[src/rtl/bcd_pkg.sv]
// Shared BCD constants and the limit-clamp helper for the cascaded up/down counter.
package bcd_pkg;

    localparam int BCD_W = 4;
    localparam logic [BCD_W-1:0] BCD_ZERO = 4'd0;
    localparam logic [BCD_W-1:0] BCD_NINE = 4'd9;

    typedef enum logic {
        DIR_DOWN = 1'b0,
        DIR_UP   = 1'b1
    } dir_e;

    // Limit codes 10..15 are not BCD; they behave as 9.
    function automatic logic [BCD_W-1:0] clamp_limit(input logic [BCD_W-1:0] lim);
        return (lim > BCD_NINE) ? BCD_NINE : lim;
    endfunction

endpackage

[src/rtl/bcd_digit.sv]
// One BCD digit of the counter: holds its value, steps when step_in is high and
// reports a wrap to the next digit.
module bcd_digit
    import bcd_pkg::*;
(
    input  logic             clk,
    input  logic             rst_n,
    input  logic             step_in,
    input  logic             up,
    input  logic [BCD_W-1:0] limit,
    input  logic             load,
    input  logic [BCD_W-1:0] init,
    output logic [BCD_W-1:0] value,
    output logic             wrap_out
);

    logic [BCD_W-1:0] lim_c;
    logic [BCD_W-1:0] next_value;
    logic             at_edge;

    // Non-BCD stored digits (above 9) still satisfy ">= limit", so they wrap to 0 going up.
    always_comb begin
        lim_c      = clamp_limit(limit);
        next_value = value;
        at_edge    = 1'b0;
        if (dir_e'(up) == DIR_UP) begin
            at_edge    = (value >= lim_c);
            next_value = at_edge ? BCD_ZERO : value + 4'd1;
        end else begin
            at_edge    = (value == BCD_ZERO);
            next_value = at_edge ? lim_c : value - 4'd1;
        end
    end

    assign wrap_out = step_in & at_edge;

    // NOTE: reset reloads init rather than zero, so the reset value follows init_value at that edge.
    always_ff @(posedge clk) begin
        if (!rst_n || load) begin
            value <= init;
        end else if (step_in) begin
            value <= next_value;
        end
    end

endmodule

[src/rtl/bcd_updown_counter.sv]
// Cascaded NUM_DIGITS BCD up/down counter with per-digit limits and a wrap pulse.
// Optional auto-stop at zero when counting down: define BCD_COUNTER_AUTOSTOP_EN.
module bcd_updown_counter
    import bcd_pkg::*;
#(
    parameter int NUM_DIGITS = 4
) (
    input  logic                        clk,
    input  logic                        rst_n,
    input  logic                        en,
    input  logic                        tick,
    input  logic                        up,
    input  logic                        load,
    input  logic [BCD_W*NUM_DIGITS-1:0] init_value,
    input  logic [BCD_W*NUM_DIGITS-1:0] limit,
    output logic [BCD_W*NUM_DIGITS-1:0] value,
    output logic                        wrap,
    output logic                        is_zero,
    output logic                        done
);

    logic [NUM_DIGITS:0] carry;
    logic                step;
    logic                step_en;
    logic                done_q;

    assign step    = en & tick & ~load;
    assign is_zero = (value == '0);

`ifdef BCD_COUNTER_AUTOSTOP_EN
    logic stop_hit;

    // A down step from all-zero parks the counter instead of wrapping.
    assign stop_hit = step & ~done_q & ~up & is_zero;
    assign step_en  = step & ~done_q & ~stop_hit;

    always_ff @(posedge clk) begin
        if (!rst_n || load) begin
            done_q <= 1'b0;
        end else if (stop_hit) begin
            done_q <= 1'b1;
        end
    end
`else
    assign step_en = step;
    assign done_q  = 1'b0;
`endif

    assign done     = done_q;
    assign carry[0] = step_en;

    for (genvar i = 0; i < NUM_DIGITS; i++) begin : g_digit
        bcd_digit u_digit (
            .clk      (clk),
            .rst_n    (rst_n),
            .step_in  (carry[i]),
            .up       (up),
            .limit    (limit[i*BCD_W +: BCD_W]),
            .load     (load),
            .init     (init_value[i*BCD_W +: BCD_W]),
            .value    (value[i*BCD_W +: BCD_W]),
            .wrap_out (carry[i+1])
        );
    end

    // Carry out of the top digit means every digit wrapped on this step.
    always_ff @(posedge clk) begin
        if (!rst_n || load) begin
            wrap <= 1'b0;
        end else begin
            wrap <= carry[NUM_DIGITS];
        end
    end

endmodule

[config.mk]
export PLATFORM = asap7
export DESIGN_NAME = bcd_updown_counter
export DESIGN_NICKNAME = d
export VERILOG_FILES = /design/src/rtl/bcd_pkg.sv /design/src/rtl/bcd_digit.sv /design/src/rtl/bcd_updown_counter.sv
export SDC_FILE = /design/constraint.sdc
export NUM_CORES = 1
export LEC_CHECK = 0
export ABC_AREA = 1
export BUFFER_PORTS_ARGS = -buffer_cell BUFx2_ASAP7_75t_R
export CAP_MARGIN = 30
export CORE_MARGIN = 1
export CORE_UTILIZATION = 55
export CORNER = WC
export DETAILED_ROUTE_END_ITERATION = 16
export HOLD_SLACK_MARGIN = 15.0
export PLACE_DENSITY = 0.83
export SYNTH_ARGS = -nofsm -noshare
export SYNTH_HDL_FRONTEND = slang
export SYNTH_SLANG_ARGS = --single-unit
[constraint.sdc]
# times in ps, capacitances in fF
create_clock -name clk -period 840 [get_ports clk]
set_input_delay 84 -clock clk [delete_from_list [all_inputs] [get_ports clk]]
set_output_delay 84 -clock clk [all_outputs]
set_load 1 [all_outputs]
==> results of run 1 <==
## cell usage after synthesis (2+ instances only)
master     n  area share, %
INVx1     45            6.4
NAND2x1   45             13
OAI21x1   28             11
NOR2x1    26            7.4
AND2x2    19            5.4
AO21x1    18            5.1
DFFHQNx1  17             16
AOI21x1   16            6.0
OA21x2    10            3.3
AND3x1     9            2.5
AOI22x1    9            4.2
OR3x1      7            2.0
INVx2      6            1.1
BUFx2      5            1.2
XOR2x2     5            2.6
NAND3x1    4            2.1
OAI22x1    4            1.9
AO22x1     3            1.3
BUFx3      3           0.85
INVx3      3           0.71
OR4x1      3           0.99
BUFx6f     2           0.94
NAND2x2    2           0.94
OA211x2    2           0.75
## state kept, by name (all words and copies together) (netlist names)
name / count
wrap: 1
g_digit.u_digit.value: 16
## logic make-up after synthesis
family          share of synthesized area (%)
other cells                             0.141
xor+xnor                                 2.59
compound gates                           33.8
buf+inv                                  12.5
simple gates                             35.0
flops                                    16.0
## per-layer routing
layer / up-vias / GRT usage, % / wire length (um)
M7: - / 0 / 0
M1: 1067 / - / -
M4: 34 / 3.17 / 65
M6: 0 / 0 / 0
M2: 1335 / 19.0 / 231
M5: 0 / 2.40 / 26
M3: 152 / 18.7 / 310
## worst register-to-register path: stages, from the launching register on
cell and delay [ps]:
DFFHQNx1 142, INVx8 27, NOR2x1 31, AND2x2 44, OAI21x1 22, AOI21x1 39
NOR2x1 63, OR3x1 65, OAI21x1 19
## path summary, 6_finish.rpt
path | end | cells after the start | start
worst max-delay path | is_zero | 5 | g_digit[0].u_digit.value[2]
worst min-delay path | g_digit[1].u_digit.value[0] | 3 | init_value[4]
worst max register to register | g_digit[1].u_digit.value[3] | 8 | g_digit[0].u_digit.value[2]
worst min register to register | g_digit[1].u_digit.value[2] | 1 | g_digit[1].u_digit.value[2]
## stage by stage
step           instances  setup slack [ps]  hold slack, ps
2_1_floorplan        298               428            90.2
4_1_cts              402               350            38.3
3_5_place_dp         398               365            94.2
5_1_grt              402               339            37.7
3_3_place_gp         398               377            92.7
6_report             402               348            40.0
## power groups by stage
| stage | Combinational (mW) | Clock, mW | Sequential [mW] |
|---|---|---|---|
| after global routing | 0.0424 | 0.0107 | 0.0257 |
| after global placement | 0.0399 | 0 | 0.0261 |
| after floorplan | 0.0347 | 0 | 0.0246 |
| after CTS | 0.0404 | 0.0101 | 0.0254 |
| after detailed placement | 0.0403 | 0 | 0.0261 |
| final | 0.0404 | 0.0101 | 0.0254 |
## layout make-up
cell class                      instances  area, sq um  share of cell area [%]
Multi-Input combinational cell        214         22.1                    61.7
Sequential cell                        17         4.96                    13.9
Timing Repair Buffer                   57         4.16                    11.6
Inverter                               55         2.68                    7.50
Tap cell                               54         1.57                    4.40
Clock buffer                            4        0.292                   0.815
Tie cell                                1       0.0437                   0.122
==> results.py, run 1 <==
metrics = {
    "critical_path": {
        "arrival_ps": 408,
        "cp-start-kind": "register",
        "crit_family": "flip-flops",
        "critPathKind": "reg -> out",
        "crit_path_cell_trace": "INVx8 -> NOR2x1 -> AND2x2 -> AND5x1 -> BUFx2",
        "required_ps": 756,
        "crit_fanout": 5,
        "crit_buf_inv": 2,
        "rrSetupSlack_ps": 368,
        "end_kind": "output pin",
        "slowest_delay_ps": 142,
        "cp_slowest_cell": "DFFHQNx1",
    },
    "logic_synthesis": {
        "synth-seq-cells": 17,
        "ys_types": 31,
        "synth_cells": 298,
        "yosysSeqAreaShare_pct": 16.0,
        "ys_warn_count": 1,
        "syn_nets": 336,
        "synthArstFlopShare_pct": 0,
        "synth_ff_type": "DFFHQNx1",
        "synth.avg_cell_area_sq_um": 0.104,
        "synth_area_sq_um": 30.9,
    },
    "timing": {
        "grt_setup_unrepaired": "no",
        "finalCritPeriodShare_pct": 58.6,
        "fin_worst_skew_ps": 5.17,
        "setup_viol": 0,
        "worst_pin_slew_ps": 144,
        "finalSetupTns_ps": 0,
        "relSlewSlack_pct": 54.9,
        "fmax_mhz": 2030,
        "drv_slew": 0,
        "finalCriticalPeriod_ps": 492,
        "finalHoldViolCount": 0,
    },
    "routing": {
        "vias": 2588,
        "first_pass_iters": 3,
        "drc": 0,
        "wl_um": 633,
        "drt_iter0_drc": 37,
        "vias_per_cell": 6.44,
        "drtAntennaViolNets": 0,
        "post_drt_wl_per_cell_um": 1.57,
    },
    "placement": {
        "hpwl_um": 537,
        "postPlaceCellArea_sq_um": 35.5,
        "io_buffers": 55,
        "place_congestion": 0.573,
    },
    "clock_tree": {
        "h-tree-depth": 1,
        "cts_setup_buffers": 0,
        "root_buffer": "BUFx2",
        "cts_sinks": 17,
        "path_clk_slew_ps": 50,
        "cts_tree": "built",
        "ctsHoldBuffers": 0,
        "cts_made_buffers": 3,
        "cts-resized-gates": 0,
        "worstSkewPairLatency_ps": 67,
        "cts_max_path_buffers": 2,
    },
    "cells_and_area": {
        "final_cell_mix": "BUFx2 (61), INVx1 (45), NAND2x1 (45), OAI21x1 (28), NOR2x1 (26)",
        "drive_above_1_share_pct": 31.6,
        "fin_area_sq_um": 35.8,
        "diodes": 0,
        "syn2layout_area_growth_pct": 15.6,
        "final_util_pct": 65.9,
        "fillers": 313,
        "final_common_cell": "BUFx2",
        "nNetsFinal": 387,
    },
    "pwr": {
        "switching_share_pct": 42.2,
        "total_power_mw": 0.0759,
        "p_int_mw": 0.0435,
        "peakVddDrop_uv": 609,
        "power_switching_mw": 0.0320,
        "leakagePower_nw": 359,
        "powerDensity_nw_per_um2": 2120,
        "combPwrFrac_pct": 53.2,
        "pwr-share-seq_pct": 33.5,
        "clkPwrFrac_pct": 13.3,
    },
    "floorplan": {
        "die_y_um": 9.50,
        "core_sq_um": 54.3,
        "start_util_pct": 57.0,
        "die_w_um": 9.50,
        "io_pins": 57,
        "dieArea_sq_um": 90.3,
        "rows": 27,
    },
    "global_routing": {
        "grt_first_pass_wirelength_mm": 1.05,
        "track_usage_pct": 8.97,
        "grt_start_max_net_pins": 16,
        "grt_overflow": 0,
        "grt_pass1_vias": 2536,
    },
    "flow_run": {
        "drv_cap": 0,
    },
    "status": {
        "outcome": "finished clean",
    },
    "worst_hold_path": {
        "hold_class": "in -> reg",
    },
}
Note: power is estimated with default switching activity, not from simulation.
==> inputs of run 2 (changes only) <==
Settings changed: ABC_AREA 1 to 0, PLACE_DENSITY 0.83 to 0.84.
Clock period 840 ps to 510 ps, I/O delays scaled along.
==> results.py, run 2 <==
metrics = {
    "clock_tree": {
        "cts_setup_buffers": 0,
        "root_buffer": "BUFx2",
        "worstSkewPairLatency_ps": 67,
        "cts_sinks": 17,
        "cts_max_path_buffers": 2,
        "cts_made_buffers": 3,
        "cts_tree": "built",
        "path_clk_slew_ps": 50,
        "h-tree-depth": 1,
    },
    "global_routing": {
        "grt_pass1_vias": 2498,
        "grt_first_pass_wirelength_mm": 1.10,
        "grt_start_max_net_pins": 16,
        "track_usage_pct": 9.64,
        "grt_overflow": 0,
    },
    "critical_path": {
        "crit_buf_inv": 2,
        "required_ps": 559,
        "cp_slowest_cell": "DFFHQNx1",
        "crit_fanout": 6,
        "rrSetupSlack_ps": 26,
        "critPathKind": "reg -> reg",
        "r2r_cells": 8,
        "slowest_delay_ps": 102,
        "crit_family": "compound AO/OA/AOI/OAI gates",
        "r2r_end": "g_digit[3].u_digit.value[3]",
        "cp-start-kind": "register",
        "arrival_ps": 533,
        "reg2reg_from": "g_digit[0].u_digit.value[2]",
        "end_kind": "register",
        "crit_path_cell_trace": "BUFx2 -> INVx2 -> OR3x1 -> AO32x1 -> AOI21x1 -> AO31x2 -> OA211x2 -> AO21x2",
    },
    "routing": {
        "drtAntennaViolNets": 0,
        "wl_um": 656,
        "vias_per_cell": 7.34,
        "drc": 0,
        "drt_iter0_drc": 54,
        "first_pass_iters": 4,
        "vias": 2665,
        "post_drt_wl_per_cell_um": 1.81,
    },
    "logic_synthesis": {
        "post-synth-top-count-cell": "AO21x1",
        "ys_warn_count": 1,
        "synth-seq-cells": 17,
        "synth_top_area_share_pct": 17.6,
        "yosysTopAreaCell": "DFFHQNx1",
        "yosysSeqAreaShare_pct": 17.6,
        "synth_cells": 255,
        "syn_nets": 293,
        "synth_ff_type": "DFFHQNx1",
        "synthTopCellsByArea": "DFFHQNx1 (18%), AO21x1 (9.6%), OA21x2 (8.3%)",
        "ys_types": 41,
        "synthArstFlopShare_pct": 0,
        "synthTopCellsByCount": "AO21x1 (31), INVx1 (24), OA21x2 (23)",
        "synth.avg_cell_area_sq_um": 0.111,
        "synth_area_sq_um": 28.2,
    },
    "cells_and_area": {
        "reg_top3": "g_digit.u_digit.value: 16 flops, wrap: 1 flops",
        "layout.cells.non_filler": 363,
        "syn2layout_area_growth_pct": 19.1,
        "top_register": "g_digit.u_digit.value",
        "diodes": 0,
        "final_cell_mix": "BUFx2 (71), AO21x1 (31), INVx1 (24), OA21x2 (23), DFFHQNx1 (17)",
        "nNetsFinal": 350,
        "fin_area_sq_um": 33.6,
        "largest_reg_flops": 16,
        "final_common_cell": "BUFx2",
        "drive_above_1_share_pct": 45.3,
        "fillers": 317,
    },
    "timing": {
        "drv_slew": 0,
        "finalSetupTns_ps": 0,
        "grt_setup_unrepaired": "no",
        "fin_worst_skew_ps": 4.94,
        "fmax_mhz": 2070,
        "relSlewSlack_pct": 49.9,
        "finalHoldViolCount": 0,
        "finalCriticalPeriod_ps": 484,
        "hold_slack_ps": 18.3,
        "worst_pin_slew_ps": 160,
        "finalCritPeriodShare_pct": 94.9,
        "setup_viol": 0,
    },
    "floorplan": {
        "start_util_pct": 56.4,
        "core_sq_um": 50.0,
        "die_w_um": 9.16,
        "dieArea_sq_um": 83.9,
        "io_pins": 57,
        "rows": 26,
        "die_y_um": 9.16,
    },
    "worst_hold_path": {
        "min_from": "init_value[6]",
        "worstHoldPathCells": 3,
        "hold_class": "in -> reg",
        "hold_path_end": "g_digit[1].u_digit.value[2]",
    },
    "pwr": {
        "peakVddDrop_uv": 1010,
        "leakagePower_nw": 356,
        "powerDensity_nw_per_um2": 3350,
    },
    "placement": {
        "postPlaceCellArea_sq_um": 32.9,
        "place_inst": 354,
        "place_congestion": 0.550,
        "io_buffers": 55,
        "hpwl_um": 523,
    },
    "status": {
        "outcome": "finished clean",
    },
    "flow_run": {
        "drv_cap": 0,
    },
}
## run 2: cell count changes after synthesis, sizes merged, moves of 13 or more
| cell | delta |
|---|---|
| AO21 | +15 |
| INV | -26 |
| NAND2 | -33 |
| NOR2 | -13 |
| OA21 | +13 |
| OAI21 | -21 |
## run 2: what timing repair did
item / 4_1_cts / 5_1_grt
endpoints found under the hold margin: 5 / 0
gates resized for setup: 0 / 0
hold buffers: 5 / 0
## run 2: worst reg2reg max path, delay by kind of cell, from the launching register on
| family | cells | stage delay (ps) |
|---|---|---|
| buffers and inverters | 2 | 69 |
| and+or+nand+nor | 1 | 44 |
| DFF | 1 | 102 |
| AOI/OAI and AO/OA | 5 | 251 |
## run 2: report_power, final
part	total, mW	internal (mW)	switching [mW]
Combinational	0.0561	0.0298	0.0260
Sequential	0.0399	0.0345	0.00539
Clock	0.0166	0.00622	0.0104
## run 2: metrics by stage
step / setup WS [ps] / power [mW] / utilization, %
after floorplan: 49.9 / 0.0848 / -
after global placement: 47.0 / 0.0956 / 65.8
after detailed placement: 36.6 / 0.0962 / 65.8
after CTS: 29.4 / 0.112 / 67.1
after global routing: 12.0 / 0.116 / 67.1
final: 26.2 / 0.113 / 67.1
## run 2: layout make-up
cell class	count	area, sq um	share of cell area [%]
Tie cell	1	0.0437	0.130
Inverter	29	1.39	4.12
Clock buffer	4	0.292	0.868
Sequential cell	17	4.96	14.8
Tap cell	52	1.52	4.51
Multi-Input combinational cell	192	20.4	60.8
Timing Repair Buffer	68	4.97	14.8
## run 2: worst max path at each step
stage / cells past startpoint / startpoint / endpoint
final: 8 / g_digit[0].u_digit.value[2] / g_digit[3].u_digit.value[3]
after global routing: 8 / g_digit[0].u_digit.value[2] / g_digit[3].u_digit.value[0]
after CTS: 8 / g_digit[0].u_digit.value[2] / g_digit[3].u_digit.value[3]
after detailed placement: 8 / g_digit[0].u_digit.value[2] / g_digit[3].u_digit.value[0]
after global placement: 7 / g_digit[0].u_digit.value[3] / g_digit[3].u_digit.value[3]
after floorplan: 7 / g_digit[0].u_digit.value[2] / g_digit[3].u_digit.value[3]
## run 2: cell families after synthesis
kind of cell / after synthesis / share of synthesized area, %
other: 1 / 0.155
xor gates and xnor gates: 8 / 4.60
DFF: 17 / 17.6
AOI/OAI and AO/OA: 106 / 42.7
buffers and inverters: 45 / 9.82
and+or+nand+nor: 78 / 25.1
## run 2: per-layer routing
metal | up-vias | part of all wire, % | wire length (um) | GRT usage [%]
M7 | - | 0 | 0 | 0
M6 | 0 | 0 | 0 | 0
M5 | 0 | 4.3 | 28 | 3.30
M4 | 37 | 10 | 68 | 2.54
M3 | 169 | 49 | 323 | 19.6
M2 | 1427 | 36 | 236 | 21.1
M1 | 1032 | - | - | -
==> inputs of run 3 (changes only) <==
Settings changed: CORE_ASPECT_RATIO from default to 1.4.
==> results.py, run 3 (synthesis gave the netlist of run 2 again) <==
metrics = {
    "status": {
        "outcome": "finished clean",
    },
    "cells_and_area": {
        "fin_area_sq_um": 34.4,
        "final_cell_mix": "BUFx2 (71), AO21x1 (31), INVx1 (24), OA21x2 (23), DFFHQNx1 (17)",
        "largest_reg_flops": 16,
        "reg_top3": "g_digit.u_digit.value: 16 flops, wrap: 1 flops",
        "final_util_pct": 68.5,
        "diodes": 0,
        "top_register": "g_digit.u_digit.value",
        "fillers": 302,
        "nNetsFinal": 351,
        "syn2layout_area_growth_pct": 21.9,
        "drive_above_1_share_pct": 45.5,
        "final_common_cell": "BUFx2",
    },
    "floorplan": {
        "dieArea_sq_um": 84.3,
        "start_util_pct": 56.2,
        "rows": 31,
        "core_sq_um": 50.2,
        "die_w_um": 8.05,
        "io_pins": 57,
        "die_y_um": 10.5,
    },
    "placement": {
        "io_buffers": 55,
        "pre_cts_ws_ps": 26.6,
        "postPlaceCellArea_sq_um": 33.2,
        "place_congestion": 0.538,
        "hpwl_um": 515,
    },
    "critical_path": {
        "cp-start-kind": "register",
        "crit_fanout": 8,
        "required_ps": 557,
        "crit_top_cell": "OR4x1",
        "cp_slowest_cell": "DFFHQNx1",
        "arrival_ps": 539,
        "critPathKind": "reg -> reg",
        "crit_family": "simple AND/OR/NAND/NOR gates",
        "crit_buf_inv": 0,
        "slowest_delay_ps": 118,
        "end_kind": "register",
        "crit_path_cell_trace": "AND2x2 -> OR4x1 -> AO32x1 -> AOI21x1 -> NAND2x2 -> OR4x1 -> NAND2x1",
    },
    "clock_tree": {
        "root_buffer": "BUFx2",
        "path_clk_slew_ps": 57,
        "cts_tree": "built",
        "ctsHoldBuffers": 7,
        "h-tree-depth": 1,
        "cts_max_path_buffers": 2,
        "cts-resized-gates": 0,
        "cts_made_buffers": 3,
        "cts_sinks": 17,
        "worstSkewPairLatency_ps": 70,
        "cts_setup_buffers": 0,
    },
    "global_routing": {
        "grt_first_pass_wirelength_mm": 1.09,
        "use_m3_pct": 21.4,
        "busiest_layer": "M3",
        "grt_start_max_net_pins": 16,
        "track_usage_pct": 9.61,
        "grt_pass1_vias": 2511,
        "use_m2_pct": 19.9,
        "grt_overflow": 0,
        "gr-usage-m4_pct": 1.64,
    },
    "timing": {
        "setup_viol": 0,
        "finalHoldViolCount": 0,
        "fmax_mhz": 2030,
        "relSlewSlack_pct": 53.9,
        "finalCritPeriodShare_pct": 96.6,
        "drv_slew": 0,
        "setup_slack_ps": 17.5,
        "grt_setup_unrepaired": "no",
        "worst_pin_slew_ps": 148,
        "finalCriticalPeriod_ps": 493,
        "fin_worst_skew_ps": 8.75,
        "finalSetupTns_ps": 0,
    },
    "pwr": {
        "powerDensity_nw_per_um2": 3710,
        "total_power_mw": 0.128,
        "peakVddDrop_uv": 1250,
        "leakagePower_nw": 367,
    },
    "routing": {
        "drc": 0,
        "first_pass_iters": 4,
        "vias_per_cell": 7.05,
        "post_drt_wl_per_cell_um": 1.74,
        "drt_iter0_drc": 53,
        "vias": 2636,
        "wl_um": 650,
        "drtAntennaViolNets": 0,
    },
    "worst_hold_path": {
        "hold_class": "in -> reg",
    },
    "flow_run": {
        "drv_cap": 0,
    },
}
-- run 3: changes by cell type in the layout (fill, tap and decap cells not counted) --
cell    delta
BUFx6f     +1
BUFx24     +1
BUFx3      -1
-- run 3: layout make-up --
class | count | area (sq um) | area share, %
well taps | 62 | 1.81 | 5.26
clock buffers | 4 | 0.656 | 1.91
inverters | 29 | 1.39 | 4.03
flip-flops and latches | 17 | 4.96 | 14.4
tie cells | 1 | 0.0437 | 0.127
multi-input cells | 192 | 20.4 | 59.4
repair buffers | 69 | 5.10 | 14.8
-- run 3: power by group --
| part | leakage [nW] | switching [mW] | internal [mW] |
|---|---|---|---|
| combinational | 303 | 0.0259 | 0.0299 |
| clock | 12.7 | 0.0111 | 0.0201 |
| sequential | 51.8 | 0.00573 | 0.0345 |
-- run 3: through the flow --
step                      hold WS (ps)  instances
after floorplan                   57.3        255
after global placement            86.8        363
after detailed placement          87.0        363
after CTS                         17.1        374
after global routing              16.3        374
final                             18.7        374
-- run 3: per-layer routing --
layer,up-vias,wire [um]
M1,1034,-
M2,1377,223
M3,192,335
M4,33,61
M5,0,31
M6,0,0
M7,-,0
-- run 3: worst paths after layout --
| kind | start | to | slack [ps] | depth (start not counted) |
|---|---|---|---|---|
| setup reg to reg | g_digit[0].u_digit.value[1] | g_digit[2].u_digit.value[0] | 17 | 7 |
| hold / removal | init_value[5] | g_digit[1].u_digit.value[1] | 19 | 2 |
| hold reg to reg | g_digit[1].u_digit.value[2] | g_digit[1].u_digit.value[2] | 117 | 1 |
| setup / recovery | g_digit[0].u_digit.value[1] | g_digit[2].u_digit.value[0] | 17 | 7 |
